Note: the PDK is modified. The flow below ran on ASAP7 with modified .lib files, in which the cells' delays, pin capacitances and power were randomly rescaled. The results are therefore not those of the original ASAP7. The other PDK files (.lef, .gds, wire RC) are unchanged.

**config.mk**
```make
export PLATFORM = asap7
export DESIGN_NAME = mem_arbiter
export DESIGN_NICKNAME = d
export VERILOG_FILES = /design/src/rtl/mem_arbiter.sv
export SDC_FILE = /design/constraint.sdc
export NUM_CORES = 1
export LEC_CHECK = 0
export BC_NLDM_LIB_FILES = /design/modified/asap7sc7p5t_AO_RVT_FF_nldm_211120.lib /design/modified/asap7sc7p5t_INVBUF_RVT_FF_nldm_220122.lib /design/modified/asap7sc7p5t_OA_RVT_FF_nldm_211120.lib /design/modified/asap7sc7p5t_SIMPLE_RVT_FF_nldm_211120.lib /design/modified/asap7sc7p5t_SEQ_RVT_FF_nldm_220123.lib
export BUFFER_PORTS_ARGS = -buffer_cell BUFx2_ASAP7_75t_R
export CELL_PAD_IN_SITES_DETAIL_PLACEMENT = 1
export CELL_PAD_IN_SITES_GLOBAL_PLACEMENT = 1
export CORE_UTILIZATION = 23
export CORNER = BC
export DETAILED_ROUTE_END_ITERATION = 7
export GPL_TIMING_DRIVEN = 0
export PLACE_DENSITY = 0.83
export SYNTH_ARGS = -nofsm -noshare
export SYNTH_HDL_FRONTEND = slang
export SYNTH_SLANG_ARGS = --single-unit
```
**constraint.sdc**
```tcl
# times in ps, capacitances in fF
create_clock -name clk -period 255 [get_ports clk]
set_clock_uncertainty 15 [all_clocks]
set_input_delay 51 -clock clk [delete_from_list [all_inputs] [get_ports clk]]
set_output_delay 51 -clock clk [all_outputs]
set_load 3 [all_outputs]
```
**src/rtl/mem_arbiter.sv**
```systemverilog
// Two-master arbiter for the single-port data RAM.
// M0 (core load/store) has default priority. M1 (debug/DMA) is protected by a
// starvation counter and may lock the port for a bounded burst.
// Read data returns one cycle after the granted read command.
module mem_arbiter #(
  parameter int ADDR_W       = 12,
  parameter int DATA_W       = 64,
  parameter int STARVE_LIMIT = 4,
  parameter int MAX_BURST    = 8
) (
  input  logic              clk,
  input  logic              rst,
  input  logic              m0_req,
  input  logic              m0_we,
  input  logic [ADDR_W-1:0] m0_addr,
  input  logic [DATA_W-1:0] m0_wdata,
  output logic              m0_gnt,
  output logic              m0_rvalid,
  output logic [DATA_W-1:0] m0_rdata,
  input  logic              m1_req,
  input  logic              m1_we,
  input  logic [ADDR_W-1:0] m1_addr,
  input  logic [DATA_W-1:0] m1_wdata,
  input  logic              m1_lock,
  output logic              m1_gnt,
  output logic              m1_rvalid,
  output logic [DATA_W-1:0] m1_rdata,
  output logic              ram_en,
  output logic              ram_we,
  output logic [ADDR_W-1:0] ram_addr,
  output logic [DATA_W-1:0] ram_wdata,
  input  logic [DATA_W-1:0] ram_rdata,
  output logic              core_stall
);

  localparam logic [0:0] IDLE  = 1'b0;  // M0 priority
  localparam logic [0:0] LOCK1 = 1'b1;  // M1 owns the port

  localparam logic [3:0] STARVE_MAX = 4'(STARVE_LIMIT);
  localparam logic [7:0] BURST_MAX  = 8'(MAX_BURST);
  localparam bit         BURST_EN   = (MAX_BURST > 1);

  logic [0:0] state;
  logic [3:0] starve_cnt;
  logic [7:0] beat_cnt;
  logic [7:0] beat_inc;

  assign beat_inc = beat_cnt + 8'd1;

  // Grant selection: in LOCK1 only M1 may win; in IDLE M1 wins when alone or starved
  always_comb begin
    m0_gnt = 1'b0;
    m1_gnt = 1'b0;
    if (state == LOCK1) begin
      m1_gnt = m1_req;
    end else begin
      m1_gnt = m1_req && (!m0_req || (starve_cnt == STARVE_MAX));
      m0_gnt = m0_req && !m1_gnt;
    end
  end

  // RAM command mux; idle bus is driven to zero so the RAM sees a clean strobe
  always_comb begin
    ram_en    = 1'b0;
    ram_we    = 1'b0;
    ram_addr  = '0;
    ram_wdata = '0;
    if (m0_gnt) begin
      ram_en    = 1'b1;
      ram_we    = m0_we;
      ram_addr  = m0_addr;
      ram_wdata = m0_wdata;
    end else if (m1_gnt) begin
      ram_en    = 1'b1;
      ram_we    = m1_we;
      ram_addr  = m1_addr;
      ram_wdata = m1_wdata;
    end
  end

  assign core_stall = m0_req && !m0_gnt;
  assign m0_rdata   = m0_rvalid ? ram_rdata : '0;
  assign m1_rdata   = m1_rvalid ? ram_rdata : '0;

  // Read-response tracking, starvation counter and burst-lock state
  always_ff @(posedge clk) begin
    if (rst) begin
      state      <= IDLE;
      starve_cnt <= '0;
      beat_cnt   <= '0;
      m0_rvalid  <= 1'b0;
      m1_rvalid  <= 1'b0;
    end else begin
      m0_rvalid <= m0_gnt && !m0_we;
      m1_rvalid <= m1_gnt && !m1_we;

      if (!m1_req || m1_gnt)
        starve_cnt <= '0;
      else if (starve_cnt != STARVE_MAX)
        starve_cnt <= starve_cnt + 4'd1;

      case (state)
        IDLE: begin
          if (m1_gnt && m1_lock && BURST_EN) begin
            state    <= LOCK1;
            beat_cnt <= 8'd1;
          end
        end
        default: begin
          // Leave the burst when M1 goes quiet, drops lock, or uses its last beat
          if (!m1_req || !m1_lock || (m1_gnt && (beat_inc == BURST_MAX))) begin
            state    <= IDLE;
            beat_cnt <= '0;
          end else if (m1_gnt && (beat_cnt != 8'hFF)) begin
            beat_cnt <= beat_inc;
          end
        end
      endcase
    end
  end

endmodule

```
**asap7_excerpts/config.mk**
```make
# Excerpt of asap7/config.mk
# The design's config.mk overrides what is set with ?=.
export DONT_USE_CELLS          = *x1p*_ASAP7* *xp*_ASAP7*
export DONT_USE_CELLS          += SDF* ICG*
export MIN_ROUTING_LAYER       ?= M2
export MIN_CLK_ROUTING_LAYER   ?= M4
export MAX_ROUTING_LAYER       ?= M7
```
**asap7_excerpts/tech.lef**
```lef
# Excerpt of asap7/lef/asap7_tech_1x_201209.lef
LAYER M1
  TYPE ROUTING ;
  DIRECTION VERTICAL ;
  PITCH 0.036 ;
  WIDTH 0.018 ;
END M1
LAYER M2
  TYPE ROUTING ;
  DIRECTION HORIZONTAL ;
  WIDTH 0.018 ;
  PITCH 0.045 0.036 ;
END M2
LAYER M3
  TYPE ROUTING ;
  DIRECTION VERTICAL ;
  PITCH 0.036 ;
  WIDTH 0.018 ;
END M3
LAYER M4
  TYPE ROUTING ;
  DIRECTION HORIZONTAL ;
  PITCH 0.048 ;
  WIDTH 0.024 ;
END M4
LAYER M5
  TYPE ROUTING ;
  DIRECTION VERTICAL ;
  PITCH 0.048 ;
  WIDTH 0.024 ;
END M5
LAYER M6
  TYPE ROUTING ;
  DIRECTION HORIZONTAL ;
  PITCH 0.064 ;
  WIDTH 0.032 ;
END M6
LAYER M7
  TYPE ROUTING ;
  DIRECTION VERTICAL ;
  PITCH 0.064 ;
  WIDTH 0.032 ;
  TYPE ROUTING ;
  DIRECTION VERTICAL ;
END M7
# Excerpt of asap7/lef/asap7sc7p5t_28_R_1x_220121a.lef
SITE asap7sc7p5t
  CLASS CORE ;
  SIZE 0.054 BY 0.270 ;
END asap7sc7p5t
```
**asap7_excerpts/setRC.tcl**
```tcl
# Excerpt of asap7/setRC.tcl
# kohm/um and fF/um, for estimates until the routed wires are extracted.
set_layer_rc -layer M2 -resistance 4.62311E-02 -capacitance 1.84542E-01
set_layer_rc -layer M3 -resistance 3.63251E-02 -capacitance 1.53955E-01
set_layer_rc -layer M4 -resistance 2.03083E-02 -capacitance 1.89434E-01
set_layer_rc -layer M5 -resistance 1.93005E-02 -capacitance 1.71593E-01
set_layer_rc -layer M6 -resistance 1.18619E-02 -capacitance 1.76146E-01
set_layer_rc -layer M7 -resistance 1.25311E-02 -capacitance 1.47030E-01
set_wire_rc -signal -resistance 3.23151E-02 -capacitance 1.73323E-01
set_wire_rc -clock -resistance 5.13971E-02 -capacitance 1.44549E-01
```
**asap7_excerpts/modified/cells.lib**
```liberty
/* modified .lib (not the original values) */
/* Excerpt of the modified library that the flow read. Cells: for some kinds of gate, the type with
   the most instances after synthesis (run 1). It also covers part of the worst setup path after
   layout (run 1). Delay tables are given for some arcs of that path, cut to the rows and columns
   near its slews and loads. Of an arc's conditions, only those that set its delay on the path are
   kept. The other tables are samples, cut to their first index points. Units and nominal
   conditions, the same in each file, are given once. Other cells, attributes and tables are
   omitted. */
/* /design/modified/asap7sc7p5t_AO_RVT_FF_nldm_211120.lib (modified) */
library (asap7sc7p5t_AO_RVT_FF_nldm_211120) {
  delay_model : table_lookup;
  capacitive_load_unit (1,ff);
  leakage_power_unit : "1pW";
  time_unit : "1ps";
  voltage_unit : "1V";
  nom_voltage : 0.77;
  lu_table_template (delay_template_7x7_x1) {
    variable_1 : input_net_transition;
    variable_2 : total_output_net_capacitance;
  }
  power_lut_template (power_template_7x7_x1) {
    variable_1 : input_transition_time;
    variable_2 : total_output_net_capacitance;
  }
  cell (AO21x1_ASAP7_75t_R) {
    area : 0.08748;
    pin (Y) {
      direction : output;
      function : "(A1 * A2) + (B)";
      timing () {
        related_pin : "B";
        timing_sense : positive_unate;
        timing_type : combinational;
        when : "(!A1 * A2)";
        cell_fall (delay_template_7x7_x1) {
          index_1 ("5, 10");
          index_2 ("0.72, 1.44");
          values ( \
            "11.2394, 12.8767", \
            "12.0755, 13.7141" \
          );
        }
      }
    }
    pin (A1) {
      direction : input;
      capacitance : 0.502206;
    }
    pin (A2) {
      direction : input;
      capacitance : 0.51368;
    }
    pin (B) {
      direction : input;
      capacitance : 0.513915;
    }
  }
  cell (AO32x1_ASAP7_75t_R) {
    area : 0.11664;
    leakage_power () {
      value : 59.9765;
    }
    pin (Y) {
      direction : output;
      function : "(A1 * A2 * A3) + (B1 * B2)";
      timing () {
        related_pin : "B1";
        timing_sense : positive_unate;
        timing_type : combinational;
        when : "(A1 * A2 * !A3 * B2)";
        cell_fall (delay_template_7x7_x1) {
          index_1 ("10, 20, 40");
          index_2 ("0.72, 1.44, 2.88");
          values ( \
            "16.3019, 18.1486, 21.2201", \
            "18.6216, 20.4661, 23.5438", \
            "22.8655, 24.7084, 27.7455" \
          );
        }
      }
      internal_power () {
        related_pin : "B2";
        when : "(!A1 * !A2 * !A3 * B1)";
        rise_power (power_template_7x7_x1) {
          index_1 ("5, 10, 20");
          index_2 ("0.72, 1.44");
          values ( \
            "0.119717, 0.124072", \
            "0.11631, 0.120361", \
            "0.112978, 0.114454" \
          );
        }
      }
    }
    pin (A1) {
      direction : input;
      capacitance : 0.450306;
    }
    pin (A2) {
      direction : input;
      capacitance : 0.380487;
    }
    pin (A3) {
      direction : input;
      capacitance : 0.419133;
    }
    pin (B1) {
      direction : input;
      capacitance : 0.393586;
    }
    pin (B2) {
      direction : input;
      capacitance : 0.358902;
    }
  }
}
/* /design/modified/asap7sc7p5t_INVBUF_RVT_FF_nldm_220122.lib (modified) */
library (asap7sc7p5t_INVBUF_RVT_FF_nldm_211120) {
  lu_table_template (delay_template_7x7_x1) {
    variable_1 : input_net_transition;
    variable_2 : total_output_net_capacitance;
  }
  power_lut_template (power_template_7x7_x1) {
    variable_1 : input_transition_time;
    variable_2 : total_output_net_capacitance;
  }
  cell (BUFx2_ASAP7_75t_R) {
    area : 0.0729;
    leakage_power () {
      value : 54.7965;
    }
    pin (Y) {
      direction : output;
      function : "A";
      timing () {
        related_pin : "A";
        timing_sense : positive_unate;
        timing_type : combinational;
        cell_fall (delay_template_7x7_x1) {
          index_1 ("5, 10, 20");
          index_2 ("1.44, 2.88, 5.76, 11.52");
          values ( \
            "8.57286, 9.98752, 12.4294, 16.8723", \
            "9.62112, 11.0369, 13.46, 17.9016", \
            "11.6215, 13.0428, 15.4677, 19.8822" \
          );
        }
      }
      internal_power () {
        related_pin : "A";
        rise_power (power_template_7x7_x1) {
          index_1 ("5, 10");
          index_2 ("1.44, 2.88");
          values ( \
            "0.148703, 0.155489", \
            "0.144252, 0.150161" \
          );
        }
      }
    }
    pin (A) {
      direction : input;
      capacitance : 0.628976;
    }
  }
  cell (BUFx3_ASAP7_75t_R) {
    area : 0.08748;
    pin (Y) {
      direction : output;
      function : "A";
      timing () {
        related_pin : "A";
        timing_sense : positive_unate;
        timing_type : combinational;
        cell_fall (delay_template_7x7_x1) {
          index_1 ("5, 10, 20");
          index_2 ("5.76, 11.52");
          values ( \
            "10.5613, 13.6319", \
            "11.5907, 14.6624", \
            "13.5654, 16.6454" \
          );
        }
      }
    }
    pin (A) {
      direction : input;
      capacitance : 0.755929;
    }
  }
  cell (INVx1_ASAP7_75t_R) {
    area : 0.04374;
    leakage_power () {
      value : 20.8744;
    }
    pin (Y) {
      direction : output;
      function : "!A";
      timing () {
        related_pin : "A";
        timing_sense : negative_unate;
        timing_type : combinational;
        cell_rise (delay_template_7x7_x1) {
          index_1 ("5, 10");
          index_2 ("0.72, 1.44");
          values ( \
            "3.80956, 5.2581", \
            "4.89367, 6.49158" \
          );
        }
      }
    }
    pin (A) {
      direction : input;
      capacitance : 0.779436;
    }
  }
}
/* /design/modified/asap7sc7p5t_OA_RVT_FF_nldm_211120.lib (modified) */
library (asap7sc7p5t_OA_RVT_FF_nldm_211120) {
  lu_table_template (delay_template_7x7_x1) {
    variable_1 : input_net_transition;
    variable_2 : total_output_net_capacitance;
  }
  cell (OA211x2_ASAP7_75t_R) {
    area : 0.11664;
    leakage_power () {
      value : 92.2908;
    }
    pin (Y) {
      direction : output;
      function : "(A1 * B * C) + (A2 * B * C)";
    }
    pin (A1) {
      direction : input;
      capacitance : 0.546578;
    }
    pin (A2) {
      direction : input;
      capacitance : 0.576123;
    }
    pin (B) {
      direction : input;
      capacitance : 0.441387;
    }
    pin (C) {
      direction : input;
      capacitance : 0.451734;
    }
  }
  cell (OA31x2_ASAP7_75t_R) {
    area : 0.2187;
    pin (Y) {
      direction : output;
      function : "(A1 * B1) + (A2 * B1) + (A3 * B1)";
      timing () {
        related_pin : "B1";
        timing_sense : positive_unate;
        timing_type : combinational;
        when : "(A1 * !A2 * !A3)";
        cell_fall (delay_template_7x7_x1) {
          index_1 ("5, 10, 20");
          index_2 ("1.44, 2.88, 5.76");
          values ( \
            "11.8877, 13.7688, 16.7053", \
            "12.9866, 14.8663, 17.8047", \
            "15.0954, 16.9679, 19.9058" \
          );
        }
      }
    }
    pin (A1) {
      direction : input;
      capacitance : 0.986628;
    }
    pin (A2) {
      direction : input;
      capacitance : 0.990978;
    }
    pin (A3) {
      direction : input;
      capacitance : 1.17028;
    }
    pin (B1) {
      direction : input;
      capacitance : 0.561726;
    }
  }
}
/* /design/modified/asap7sc7p5t_SIMPLE_RVT_FF_nldm_211120.lib (modified) */
library (asap7sc7p5t_SIMPLE_RVT_FF_nldm_250407) {
  lu_table_template (delay_template_7x7) {
    variable_1 : input_net_transition;
    variable_2 : total_output_net_capacitance;
  }
  power_lut_template (power_template_7x7) {
    variable_1 : input_transition_time;
    variable_2 : total_output_net_capacitance;
  }
  cell (AND2x2_ASAP7_75t_R) {
    area : 0.08748;
    cell_leakage_power : 53.9198;
    leakage_power () {
      value : 53.9198;
    }
    pin (Y) {
      direction : output;
      function : "(A * B)";
      timing () {
        related_pin : "A";
        timing_sense : positive_unate;
        timing_type : combinational;
        cell_fall (delay_template_7x7) {
          index_1 ("10, 20");
          index_2 ("1.44, 2.88");
          values ( \
            "11.0482, 12.5599", \
            "13.2765, 14.789" \
          );
        }
      }
      internal_power () {
        related_pin : "B";
        rise_power (power_template_7x7) {
          index_1 ("5, 10");
          index_2 ("1.44, 2.88, 5.76");
          values ( \
            "0.346484, 0.358055, 0.369191", \
            "0.341245, 0.351359, 0.363622" \
          );
        }
      }
    }
    pin (A) {
      direction : input;
      capacitance : 0.480698;
    }
    pin (B) {
      direction : input;
      capacitance : 0.490459;
    }
  }
  cell (NAND2x1_ASAP7_75t_R) {
    area : 0.08748;
    cell_leakage_power : 63.5298;
    leakage_power () {
      value : 63.5298;
    }
    pin (Y) {
      direction : output;
      function : "(!A) + (!B)";
      timing () {
        related_pin : "A";
        timing_sense : negative_unate;
        timing_type : combinational;
        cell_rise (delay_template_7x7) {
          index_1 ("5, 10, 20");
          index_2 ("0.72, 1.44");
          values ( \
            "4.18767, 5.26889", \
            "5.07275, 6.16043", \
            "6.63892, 7.93309" \
          );
        }
      }
    }
    pin (A) {
      direction : input;
      capacitance : 0.938713;
    }
    pin (B) {
      direction : input;
      capacitance : 0.940078;
    }
  }
  cell (NOR2x1_ASAP7_75t_R) {
    area : 0.08748;
    cell_leakage_power : 21.1015;
    leakage_power () {
      value : 21.1015;
    }
    pin (Y) {
      direction : output;
      function : "(!A * !B)";
      timing () {
        related_pin : "A";
        timing_sense : negative_unate;
        timing_type : combinational;
        cell_rise (delay_template_7x7) {
          index_1 ("5, 10");
          index_2 ("0.72, 1.44");
          values ( \
            "4.1873, 5.35312", \
            "4.93943, 6.14246" \
          );
        }
      }
    }
    pin (A) {
      direction : input;
      capacitance : 1.27464;
    }
    pin (B) {
      direction : input;
      capacitance : 1.2919;
    }
  }
  cell (OR3x1_ASAP7_75t_R) {
    area : 0.08748;
    cell_leakage_power : 53.1489;
    leakage_power () {
      value : 53.1489;
    }
    pin (Y) {
      direction : output;
      function : "(A) + (B) + (C)";
      timing () {
        related_pin : "A";
        timing_sense : positive_unate;
        timing_type : combinational;
        cell_rise (delay_template_7x7) {
          index_1 ("5, 10");
          index_2 ("0.72, 1.44");
          values ( \
            "8.68741, 10.4975", \
            "9.91121, 11.7236" \
          );
        }
      }
    }
    pin (A) {
      direction : input;
      capacitance : 0.77136;
    }
    pin (B) {
      direction : input;
      capacitance : 0.723561;
    }
    pin (C) {
      direction : input;
      capacitance : 0.762596;
    }
  }
  cell (XNOR2x2_ASAP7_75t_R) {
    area : 0.16038;
    cell_leakage_power : 95.7063;
    leakage_power () {
      value : 95.7063;
    }
    pin (Y) {
      direction : output;
      function : "(A * B) + (!A * !B)";
      timing () {
        related_pin : "A";
        timing_sense : non_unate;
        timing_type : combinational;
        cell_rise (delay_template_7x7) {
          index_1 ("5, 10, 20");
          index_2 ("1.44, 2.88, 5.76");
          values ( \
            "11.6118, 12.8815, 15.1612", \
            "12.2588, 13.5316, 15.8089", \
            "13.3912, 14.6624, 16.9456" \
          );
        }
      }
    }
    pin (A) {
      direction : input;
      capacitance : 1.22293;
    }
    pin (B) {
      direction : input;
      capacitance : 1.1462;
    }
  }
}
/* /design/modified/asap7sc7p5t_SEQ_RVT_FF_nldm_220123.lib (modified) */
library (asap7sc7p5t_SEQ_RVT_FF_nldm_220123) {
  lu_table_template (delay_template_7x7) {
    variable_1 : input_net_transition;
    variable_2 : total_output_net_capacitance;
  }
  cell (DFFHQNx1_ASAP7_75t_R) {
    area : 0.2916;
    leakage_power () {
      value : 81.3769;
    }
    pin (QN) {
      direction : output;
      function : "IQN";
      timing () {
        related_pin : "CLK";
        timing_sense : non_unate;
        timing_type : rising_edge;
        cell_fall (delay_template_7x7) {
          index_1 ("5, 10, 20");
          index_2 ("0.72, 1.44, 2.88");
          values ( \
            "31.5766, 35.0732, 40.7342", \
            "33.0711, 36.5708, 42.2331", \
            "35.7318, 39.2324, 44.8888" \
          );
        }
      }
    }
    pin (CLK) {
      direction : input;
      capacitance : 0.642072;
    }
    pin (D) {
      direction : input;
      capacitance : 0.76426;
    }
    ff (IQN,IQNN) {
      clocked_on : "CLK";
      next_state : "!D";
    }
  }
}
```
Results with the modified .lib:
The excerpt's cells in the synthesized netlist (run 1)
- cells by type (cell type ; count ; area (um2)):
    AND2x2 ; 138 ; 12.072
    BUFx2 ; 118 ; 8.602
    AO32x1 ; 77 ; 8.981
    INVx1 ; 17 ; 0.744
    DFFHQNx1 ; 15 ; 4.374
    NOR2x1 ; 11 ; 0.962
    OR3x1 ; 6 ; 0.525
    AO21x1 ; 5 ; 0.437
    OA211x2 ; 4 ; 0.467
    BUFx3 ; 4 ; 0.350
    NAND2x1 ; 4 ; 0.350
    OA31x2 ; 1 ; 0.219
    XNOR2x2 ; 1 ; 0.160
    types not in the excerpt (23) ; 39 ; 5.088
    total ; 440 ; 43.332

Cell delays on the worst setup path of the routed design (run 1)
Loads are pin plus wire capacitance. Wire resistance can move a delay away from a plain table lookup.
- path type: reg-to-output
- launch clock arrival: 24.4 ps
- arc by arc (cell type ; pins ; edges ; input wire delay (ps) ; input transition (ps) ; fanout ; load capacitance (fF) ; cell delay (ps)):
    DFFHQNx1 ; CLK to QN ; rise to fall ; 0.0 ; 10.3 ; 1 ; 0.82 ; 33.6
    BUFx3 ; A to Y ; fall to fall ; 0.1 ; 13.0 ; 8 ; 7.17 ; 12.5
    AND2x2 ; A to Y ; fall to fall ; 1.0 ; 10.8 ; 2 ; 1.46 ; 11.2
    OA31x2 ; B1 to Y ; fall to fall ; 0.1 ; 4.9 ; 3 ; 2.08 ; 12.6
    AO21x1 ; B to Y ; fall to fall ; 0.1 ; 7.3 ; 1 ; 0.77 ; 11.7
    BUFx2 ; A to Y ; fall to fall ; 0.1 ; 5.5 ; 8 ; 6.83 ; 12.5
    BUFx2 ; A to Y ; fall to fall ; 1.7 ; 14.9 ; 10 ; 7.98 ; 14.5
    AO32x1 ; B1 to Y ; fall to fall ; 3.1 ; 18.8 ; 1 ; 0.94 ; 18.9
    BUFx2 ; A to Y ; fall to fall ; 0.1 ; 7.3 ; 1 ; 0.74 ; 8.4
    BUFx2 ; A to Y ; fall to fall ; 0.1 ; 3.4 ; 1 ; 3.19 ; 9.8
- data arrival time: 176.7 ps
- required time: 189.0 ps
- slack: 12.3 ps

Results with the modified .lib:
==> results of run 1 <==
==> power breakdown <==
group | switching [uW] | internal [uW]
registers | 1.89 | 60.0
logic | 176 | 146
clock network | 35.0 | 24.9
total | 213 | 231
==> worst max path at each step <==
stage,end,slack [ps],from,depth (start not counted)
finish,ram_addr[10],12,state$_SDFF_PP0_,9
global route,ram_addr[10],7,state$_SDFF_PP0_,9
CTS,ram_addr[10],14,state$_SDFF_PP0_,9
detailed placement,ram_addr[10],27,m0_req,9
global placement,ram_addr[9],28,m0_req,9
floorplan,ram_addr[10],53,m0_req,7
==> Yosys cell counts (2+ instances only) <==
cell type	instances
AND2x2_ASAP7_75t_R	138
AND3x1_ASAP7_75t_R	7
AND4x1_ASAP7_75t_R	2
AO21x1_ASAP7_75t_R	5
AO221x1_ASAP7_75t_R	2
AO31x2_ASAP7_75t_R	2
AO32x1_ASAP7_75t_R	77
BUFx2_ASAP7_75t_R	118
BUFx3_ASAP7_75t_R	4
BUFx6f_ASAP7_75t_R	3
DFFHQNx1_ASAP7_75t_R	15
INVx1_ASAP7_75t_R	17
NAND2x1_ASAP7_75t_R	4
NOR2x1_ASAP7_75t_R	11
NOR3x1_ASAP7_75t_R	2
OA211x2_ASAP7_75t_R	4
OA21x2_ASAP7_75t_R	3
OR3x1_ASAP7_75t_R	6
OR3x4_ASAP7_75t_R	2
OR4x1_ASAP7_75t_R	2
==> state kept, by name, indices dropped and copies added (netlist names) <==
| signal | cells |
|---|---|
| beat_cnt | 8 |
| starve_cnt | 4 |
| m0_rvalid | 1 |
| m1_rvalid | 1 |
| state | 1 |
==> area by class of cell <==
class	count	area, sq um	area share
clock buffers	4	0.408	0.00522
multi-input cells	281	28.6	0.366
well taps	100	2.92	0.0373
plain buffers	127	9.62	0.123
repair buffers	432	31.5	0.403
flip-flops and latches	15	4.37	0.0560
inverters	17	0.744	0.00951
==> kinds of logic (layout without fill, tap and decap cells) <==
group | after synthesis | after routing | share of synthesized area
buf+inv | 144 | 580 | 0.239
xor+xnor | 2 | 2 | 0.00740
simple gates | 180 | 180 | 0.377
compound gates | 99 | 99 | 0.275
flops | 15 | 15 | 0.101
==> through the flow <==
step / hold slack [ps] / power (uW) / std cells
floorplan: 28.2 / 250 / 440
global placement: 29.8 / 384 / 972
detailed placement: 30.0 / 386 / 972
CTS: 16.3 / 447 / 976
global route: 16.4 / 462 / 976
finish: 17.0 / 444 / 976
==> routing by layer <==
layer / vias up / share of wire / routed length [um] / global-route usage
M1: 2353 / - / - / -
M2: 2971 / 0.31 / 744 / 0.204
M3: 595 / 0.38 / 913 / 0.187
M4: 241 / 0.17 / 416 / 0.0714
M5: 2 / 0.15 / 355 / 0.0833
M6: 2 / 0 / 0 / 0
M7: - / 0 / 0 / 0
==> reports/summary.log, run 1 <==
INFO  grt            grt_start_max_net_pins=11
INFO  sta            final.setup.worst_slack=12.3ps
INFO  sta            timing_worst_slew_pin_value=42.8ps
INFO  cts            clk_pin_slew=10ps
INFO  sta            grt_setup_unrepaired=false
INFO  cts            clock_sinks=15
INFO  cts            holdBufCountCts=0
INFO  worst_setup_path worst_case_reg_to_reg_path_depth=6
INFO  yosys          ys.warnings.count=1
INFO  worst_setup_path setup.worst_path.end_class=primary output
INFO  die            core_area=184squm
INFO  sta            timing.final.hold_violations=0
INFO  layout         area_delta_synth_final=80.3%
INFO  yosys          synth.top_cells.by_area=AND2x2_ASAP7_75t_R 28%, AO32x1_ASAP7_75t_R 21%, BUFx2_ASAP7_75t_R 20%, DFFHQNx1_ASAP7_75t_R 10%, NOR2x1_ASAP7_75t_R 2.2%
INFO  sta            final.period_utilization=0.952
INFO  die            die_width=15.7um
INFO  detailed_routing route.detailed.wl_per_inst=2.49um
INFO  cts            clk_latency=24ps
INFO  worst_setup_path cp_slowest_stage_delay=34ps
INFO  run_status     result_of_the_run=finished clean
INFO  hold_path      worstHoldStart=rst
INFO  hold_path      holdCritPathClass=input pin to flop
INFO  layout         final_layout_size_suffix_gt1_frac=0.823
INFO  sta            finalCriticalPeriod=243ps
INFO  layout         insertedDiodeCount=0
INFO  die            pin_count=434
INFO  sta            finalSetupViolCount=0
INFO  cts            maximum_clock_path_buffer_count=2
INFO  layout         final_area=78.1squm
INFO  die            core.rowCount=50
INFO  worst_setup_path crit_path_top_delay_cell=DFFHQNx1_ASAP7_75t_R
INFO  cts            clock_tree.htree_level_count=1
INFO  grt            first_pass_grt_wire_length=3390um
INFO  sta            maxClockFrequency=4120MHz
INFO  worst_setup_path worst-setup-path-type=flop to primary output
INFO  worst_setup_path worst-path-buf-inv=5
INFO  cts            cts-resized-gates=0
INFO  worst_setup_path required=189ps
INFO  hold_path      hold-path-cell-count=2
INFO  layout         final_common_cell=BUFx2_ASAP7_75t_R
INFO  layout         layout.cells.most_common_list=550 x BUFx2_ASAP7_75t_R, 138 x AND2x2_ASAP7_75t_R, 77 x AO32x1_ASAP7_75t_R
INFO  sta            drv_slew=0
INFO  worst_setup_path r2r_start=beat_cnt[0]$_SDFFE_PP0P_
INFO  layout         fillers=1,495
INFO  placed_design  post_placement_cell_area=77.7squm
INFO  die            start_util=0.235
INFO  placed_design  portBuffers=432
INFO  sta            setup_total_negative_slack=0ps
INFO  yosys          synth_fp_nets=663
INFO  yosys          seq_area_frac_synth=0.101
INFO  yosys          synth_seq_cells=15
INFO  die            die_h=15.7um
INFO  worst_setup_path critical_path.reg2reg.endpoint=beat_cnt[6]$_SDFFE_PP0P_
INFO  placed_design  global_placement_routability_congestion=0.616
INFO  yosys          synth_area_leader_cell=AND2x2_ASAP7_75t_R
INFO  yosys          syn_area_per_cell=0.0985squm
INFO  yosys          netlist-cell-type-count=36
INFO  cts            tritoncts.num_buffers=3
INFO  detailed_routing drtIter0Drc=149
INFO  run            max_cap_check_violation_count=0
INFO  worst_setup_path timing.reg2reg.setup_slack=71ps
INFO  detailed_routing routed-via-count=6,164
INFO  detailed_routing totalWireLength=2430um
INFO  grt            grt_overflow_total=0
INFO  grt            first_global_vias=6,066
INFO  hold_path      whs_endpoint=beat_cnt[5]$_SDFFE_PP0P_
INFO  sta            worst_slew_margin_rel=0.866
INFO  worst_setup_path worst_path_most_repeated_cell=BUFx2_ASAP7_75t_R
INFO  power          leakagePower=0.0320uW
INFO  worst_setup_path worst_setup_path_start_kind=flop
INFO  cts            cts_tree=done
INFO  detailed_routing final_antenna_net_count=0
INFO  placed_design  half_perimeter_wire_length_of_the_detailed_placement_result=2170um
INFO  cts            ctsRootBufferMaster=BUFx4_ASAP7_75t_R
INFO  detailed_routing post_drt_via_cell_ratio=6.32
INFO  die            area_enclosed_by_the_die_boundary=247squm
INFO  worst_setup_path delay_heaviest_family_cp=buffers and inverters
INFO  yosys          synth_top_cell_area_share=0.279
INFO  cts            cts_post_setup_buffers_inserted=0
INFO  detailed_routing detail_route.first_pass.iterations=4
INFO  layout         fin_util=0.424
INFO  yosys          postSynth.topFlopCell=DFFHQNx1_ASAP7_75t_R
INFO  detailed_routing detail_route.drc_violations=0
INFO  worst_setup_path crit_fanout=10
INFO  yosys          synthCells=440
INFO  layout         nets=1,100
INFO  worst_setup_path path_cells=BUFx3 > AND2x2 > OA31x2 > AO21x1 > BUFx2 > BUFx2 > AO32x1 > BUFx2 > BUFx2
INFO  power          power.density=5680nW/um^2
INFO  worst_setup_path timing.critical_path.arrival=177ps
INFO  grt            gr-usage-all-layers=0.109
INFO  yosys          postSynth.asyncResetShare=0
INFO  placed_design  pre_cts_slack=27.3ps
INFO  power          vdd_ir_drop_max=0.00138V
INFO  yosys          synth_area=43.3squm
(Power assumes the default switching activity.)
==> inputs of run 2 (changes only) <==
--- a/config.mk
+++ b/config.mk
@@ -9,6 +9,7 @@
 export BUFFER_PORTS_ARGS = -buffer_cell BUFx2_ASAP7_75t_R
 export CELL_PAD_IN_SITES_DETAIL_PLACEMENT = 1
 export CELL_PAD_IN_SITES_GLOBAL_PLACEMENT = 1
+export CORE_ASPECT_RATIO = 1.2
 export CORE_UTILIZATION = 23
 export CORNER = BC
 export DETAILED_ROUTE_END_ITERATION = 7
Results with the modified .lib:
==> run 2 against run 1 <==
  * Setup slack improved by 1.6 ps
  * Count of clock-buffer cells in the layout did not move
  * First-iteration DRC count fell by 32%
  * Clock power fell by 2%
  * Utilization barely moved
  * Wire length rose by 2.6%
  * Maximum frequency rose by 0.68%
  * Via count rose by 0.11%
  * Critical endpoint is now ram_wdata[41]
==> reports/summary.log, run 2 (synthesized netlist as in run 1, its figures left out) <==
INFO  placed_design  global_placement_routability_congestion=0.631
INFO  die            area_enclosed_by_the_die_boundary=248squm
INFO  sta            worst_slew_margin_rel=0.866
INFO  detailed_routing detail_route.first_pass.iterations=6
INFO  worst_setup_path delay_heaviest_family_cp=buffers and inverters
INFO  cts            clock_sinks=15
INFO  detailed_routing totalWireLength=2490um
INFO  power          power.sequential.fraction=0.140
INFO  power          pwr-share-clk=0.132
INFO  layout         nets=1,100
INFO  worst_setup_path required=189ps
INFO  sta            drv_slew=0
INFO  layout         fin_util=0.423
INFO  cts            maximum_clock_path_buffer_count=2
INFO  cts            clk_latency=25ps
INFO  worst_setup_path crit_fanout=10
INFO  cts            ctsRootBufferMaster=BUFx4_ASAP7_75t_R
INFO  cts            holdBufCountCts=0
INFO  grt            grt_start_max_net_pins=11
INFO  detailed_routing final_antenna_net_count=0
INFO  sta            finalSetupViolCount=0
INFO  worst_setup_path worst-setup-path-type=flop to primary output
INFO  layout         number_of_flip_flops_in_the_largest_register=8
INFO  sta            grt_setup_unrepaired=false
INFO  die            start_util=0.234
INFO  detailed_routing drtIter0Drc=102
INFO  die            die_h=17.0um
INFO  layout         area_delta_synth_final=81.0%
INFO  die            core.rowCount=55
INFO  worst_setup_path worst-path-buf-inv=5
INFO  layout         final_common_cell=BUFx2_ASAP7_75t_R
INFO  layout         biggestRegsByFlops=beat_cnt: 8 flops, starve_cnt: 4 flops
INFO  cts            cts_tree=done
INFO  hold_path      hold-path-cell-count=2
INFO  cts            clk_pin_slew=11ps
INFO  power          power.density=5630nW/um^2
INFO  sta            timing_worst_slew_pin_value=43.0ps
INFO  placed_design  portBuffers=432
INFO  power          vdd_ir_drop_max=0.00201V
INFO  power          power_switching=211uW
INFO  layout         layout.cells.most_common_list=550 x BUFx2_ASAP7_75t_R, 138 x AND2x2_ASAP7_75t_R, 77 x AO32x1_ASAP7_75t_R
INFO  die            die_width=14.5um
INFO  cts            cts_post_setup_buffers_inserted=0
INFO  detailed_routing detail_route.drc_violations=0
INFO  grt            first_global_vias=6,086
INFO  detailed_routing route.detailed.wl_per_inst=2.53um
INFO  run_status     result_of_the_run=finished clean
INFO  worst_setup_path timing.critical_path.arrival=175ps
INFO  die            core_area=185squm
INFO  grt            gr-usage-all-layers=0.113
INFO  grt            grt_overflow_total=0
INFO  die            pin_count=434
INFO  worst_setup_path worst_path_most_repeated_cell=BUFx2_ASAP7_75t_R
INFO  cts            clock_tree.htree_level_count=1
INFO  worst_setup_path crit_path_top_delay_cell=DFFHQNx1_ASAP7_75t_R
INFO  worst_setup_path timing.reg2reg.setup_slack=69ps
INFO  sta            final.period_utilization=0.945
INFO  power          comb_power_share=0.728
INFO  detailed_routing post_drt_via_cell_ratio=6.26
INFO  placed_design  half_perimeter_wire_length_of_the_detailed_placement_result=2260um
INFO  sta            maxClockFrequency=4150MHz
INFO  hold_path      holdCritPathClass=input pin to flop
INFO  sta            setup_total_negative_slack=0ps
INFO  layout         fillers=1,487
INFO  worst_setup_path worst_case_reg_to_reg_path_depth=6
INFO  detailed_routing routed-via-count=6,171
INFO  worst_setup_path path_cells=BUFx3 > AND2x2 > OA31x2 > AO21x1 > BUFx2 > BUFx2 > AO32x1 > BUFx2 > BUFx2
INFO  layout         largest_register=beat_cnt
INFO  cts            cts-resized-gates=0
INFO  run            max_cap_check_violation_count=0
INFO  worst_setup_path cp.depth=9
INFO  sta            finalCriticalPeriod=241ps
INFO  power          p_int=231uW
INFO  worst_setup_path worst_setup_path_start_kind=flop
INFO  sta            timing.final.hold_violations=0
INFO  layout         insertedDiodeCount=0
INFO  worst_setup_path setup.worst_path.end_class=primary output
INFO  worst_setup_path cp_slowest_stage_delay=34ps
INFO  layout         final_layout_size_suffix_gt1_frac=0.823
INFO  power          power.switching_fraction=0.477
INFO  power          leakagePower=0.0320uW
INFO  cts            tritoncts.num_buffers=3
INFO  grt            first_pass_grt_wire_length=3500um
==> run 2: cell counts in the layout (fill, tap and decap cells not counted) <==
Identical to the previous run, type by type.
==> run 2: power groups by stage <==
stage / clock network, uW / logic (uW) / registers, uW
6_report: 58.5 / 322 / 61.8
5_1_grt: 61.1 / 337 / 61.9
4_1_cts: 59.0 / 325 / 61.9
3_5_place_dp: 0 / 324 / 63.5
3_3_place_gp: 0 / 321 / 63.5
2_1_floorplan: 0 / 187 / 63.2
==> run 2: layer usage <==
layer  wire length [um]  part of all wire  global-route usage
M7                    0                 0                   0
M6                    0                 0                   0
M5                  299              0.12              0.0688
M4                  398              0.16              0.0753
M3                 1010              0.41               0.210
M2                  785              0.31               0.207
==> run 2: through the flow <==
stage	instances	hold slack, ps	instance area [sq um]	power (uW)	setup WS [ps]
after CTS	986	17.4	78.4	446	13.9
final	986	17.9	78.4	442	13.9
after floorplan	440	28.2	43.3	250	52.6
after detailed placement	982	30.5	78.0	387	25.8
after global placement	982	29.8	78.0	385	26.3
after global routing	986	17.2	78.4	460	7.63
==> run 2: worst paths after layout <==
check,startpoint,to
worst max register to register,beat_cnt[0]$_SDFFE_PP0P_,beat_cnt[1]$_SDFFE_PP0P_
worst max-delay path,state$_SDFF_PP0_,ram_wdata[41]
worst min register to register,starve_cnt[2]$_SDFFE_PP0P_,starve_cnt[2]$_SDFFE_PP0P_
worst min-delay path,rst,beat_cnt[5]$_SDFFE_PP0P_
==> run 2: cell type report <==
class                      instances  area (sq um)  share of cell area
timing repair buffer             432          31.5               0.401
sequential                        15          4.37              0.0558
multi-input combinational        281          28.6               0.364
buffer                           127          9.62               0.123
clock buffer                       4         0.408             0.00520
tap                              110          3.21              0.0409
inverter                          17         0.744             0.00948
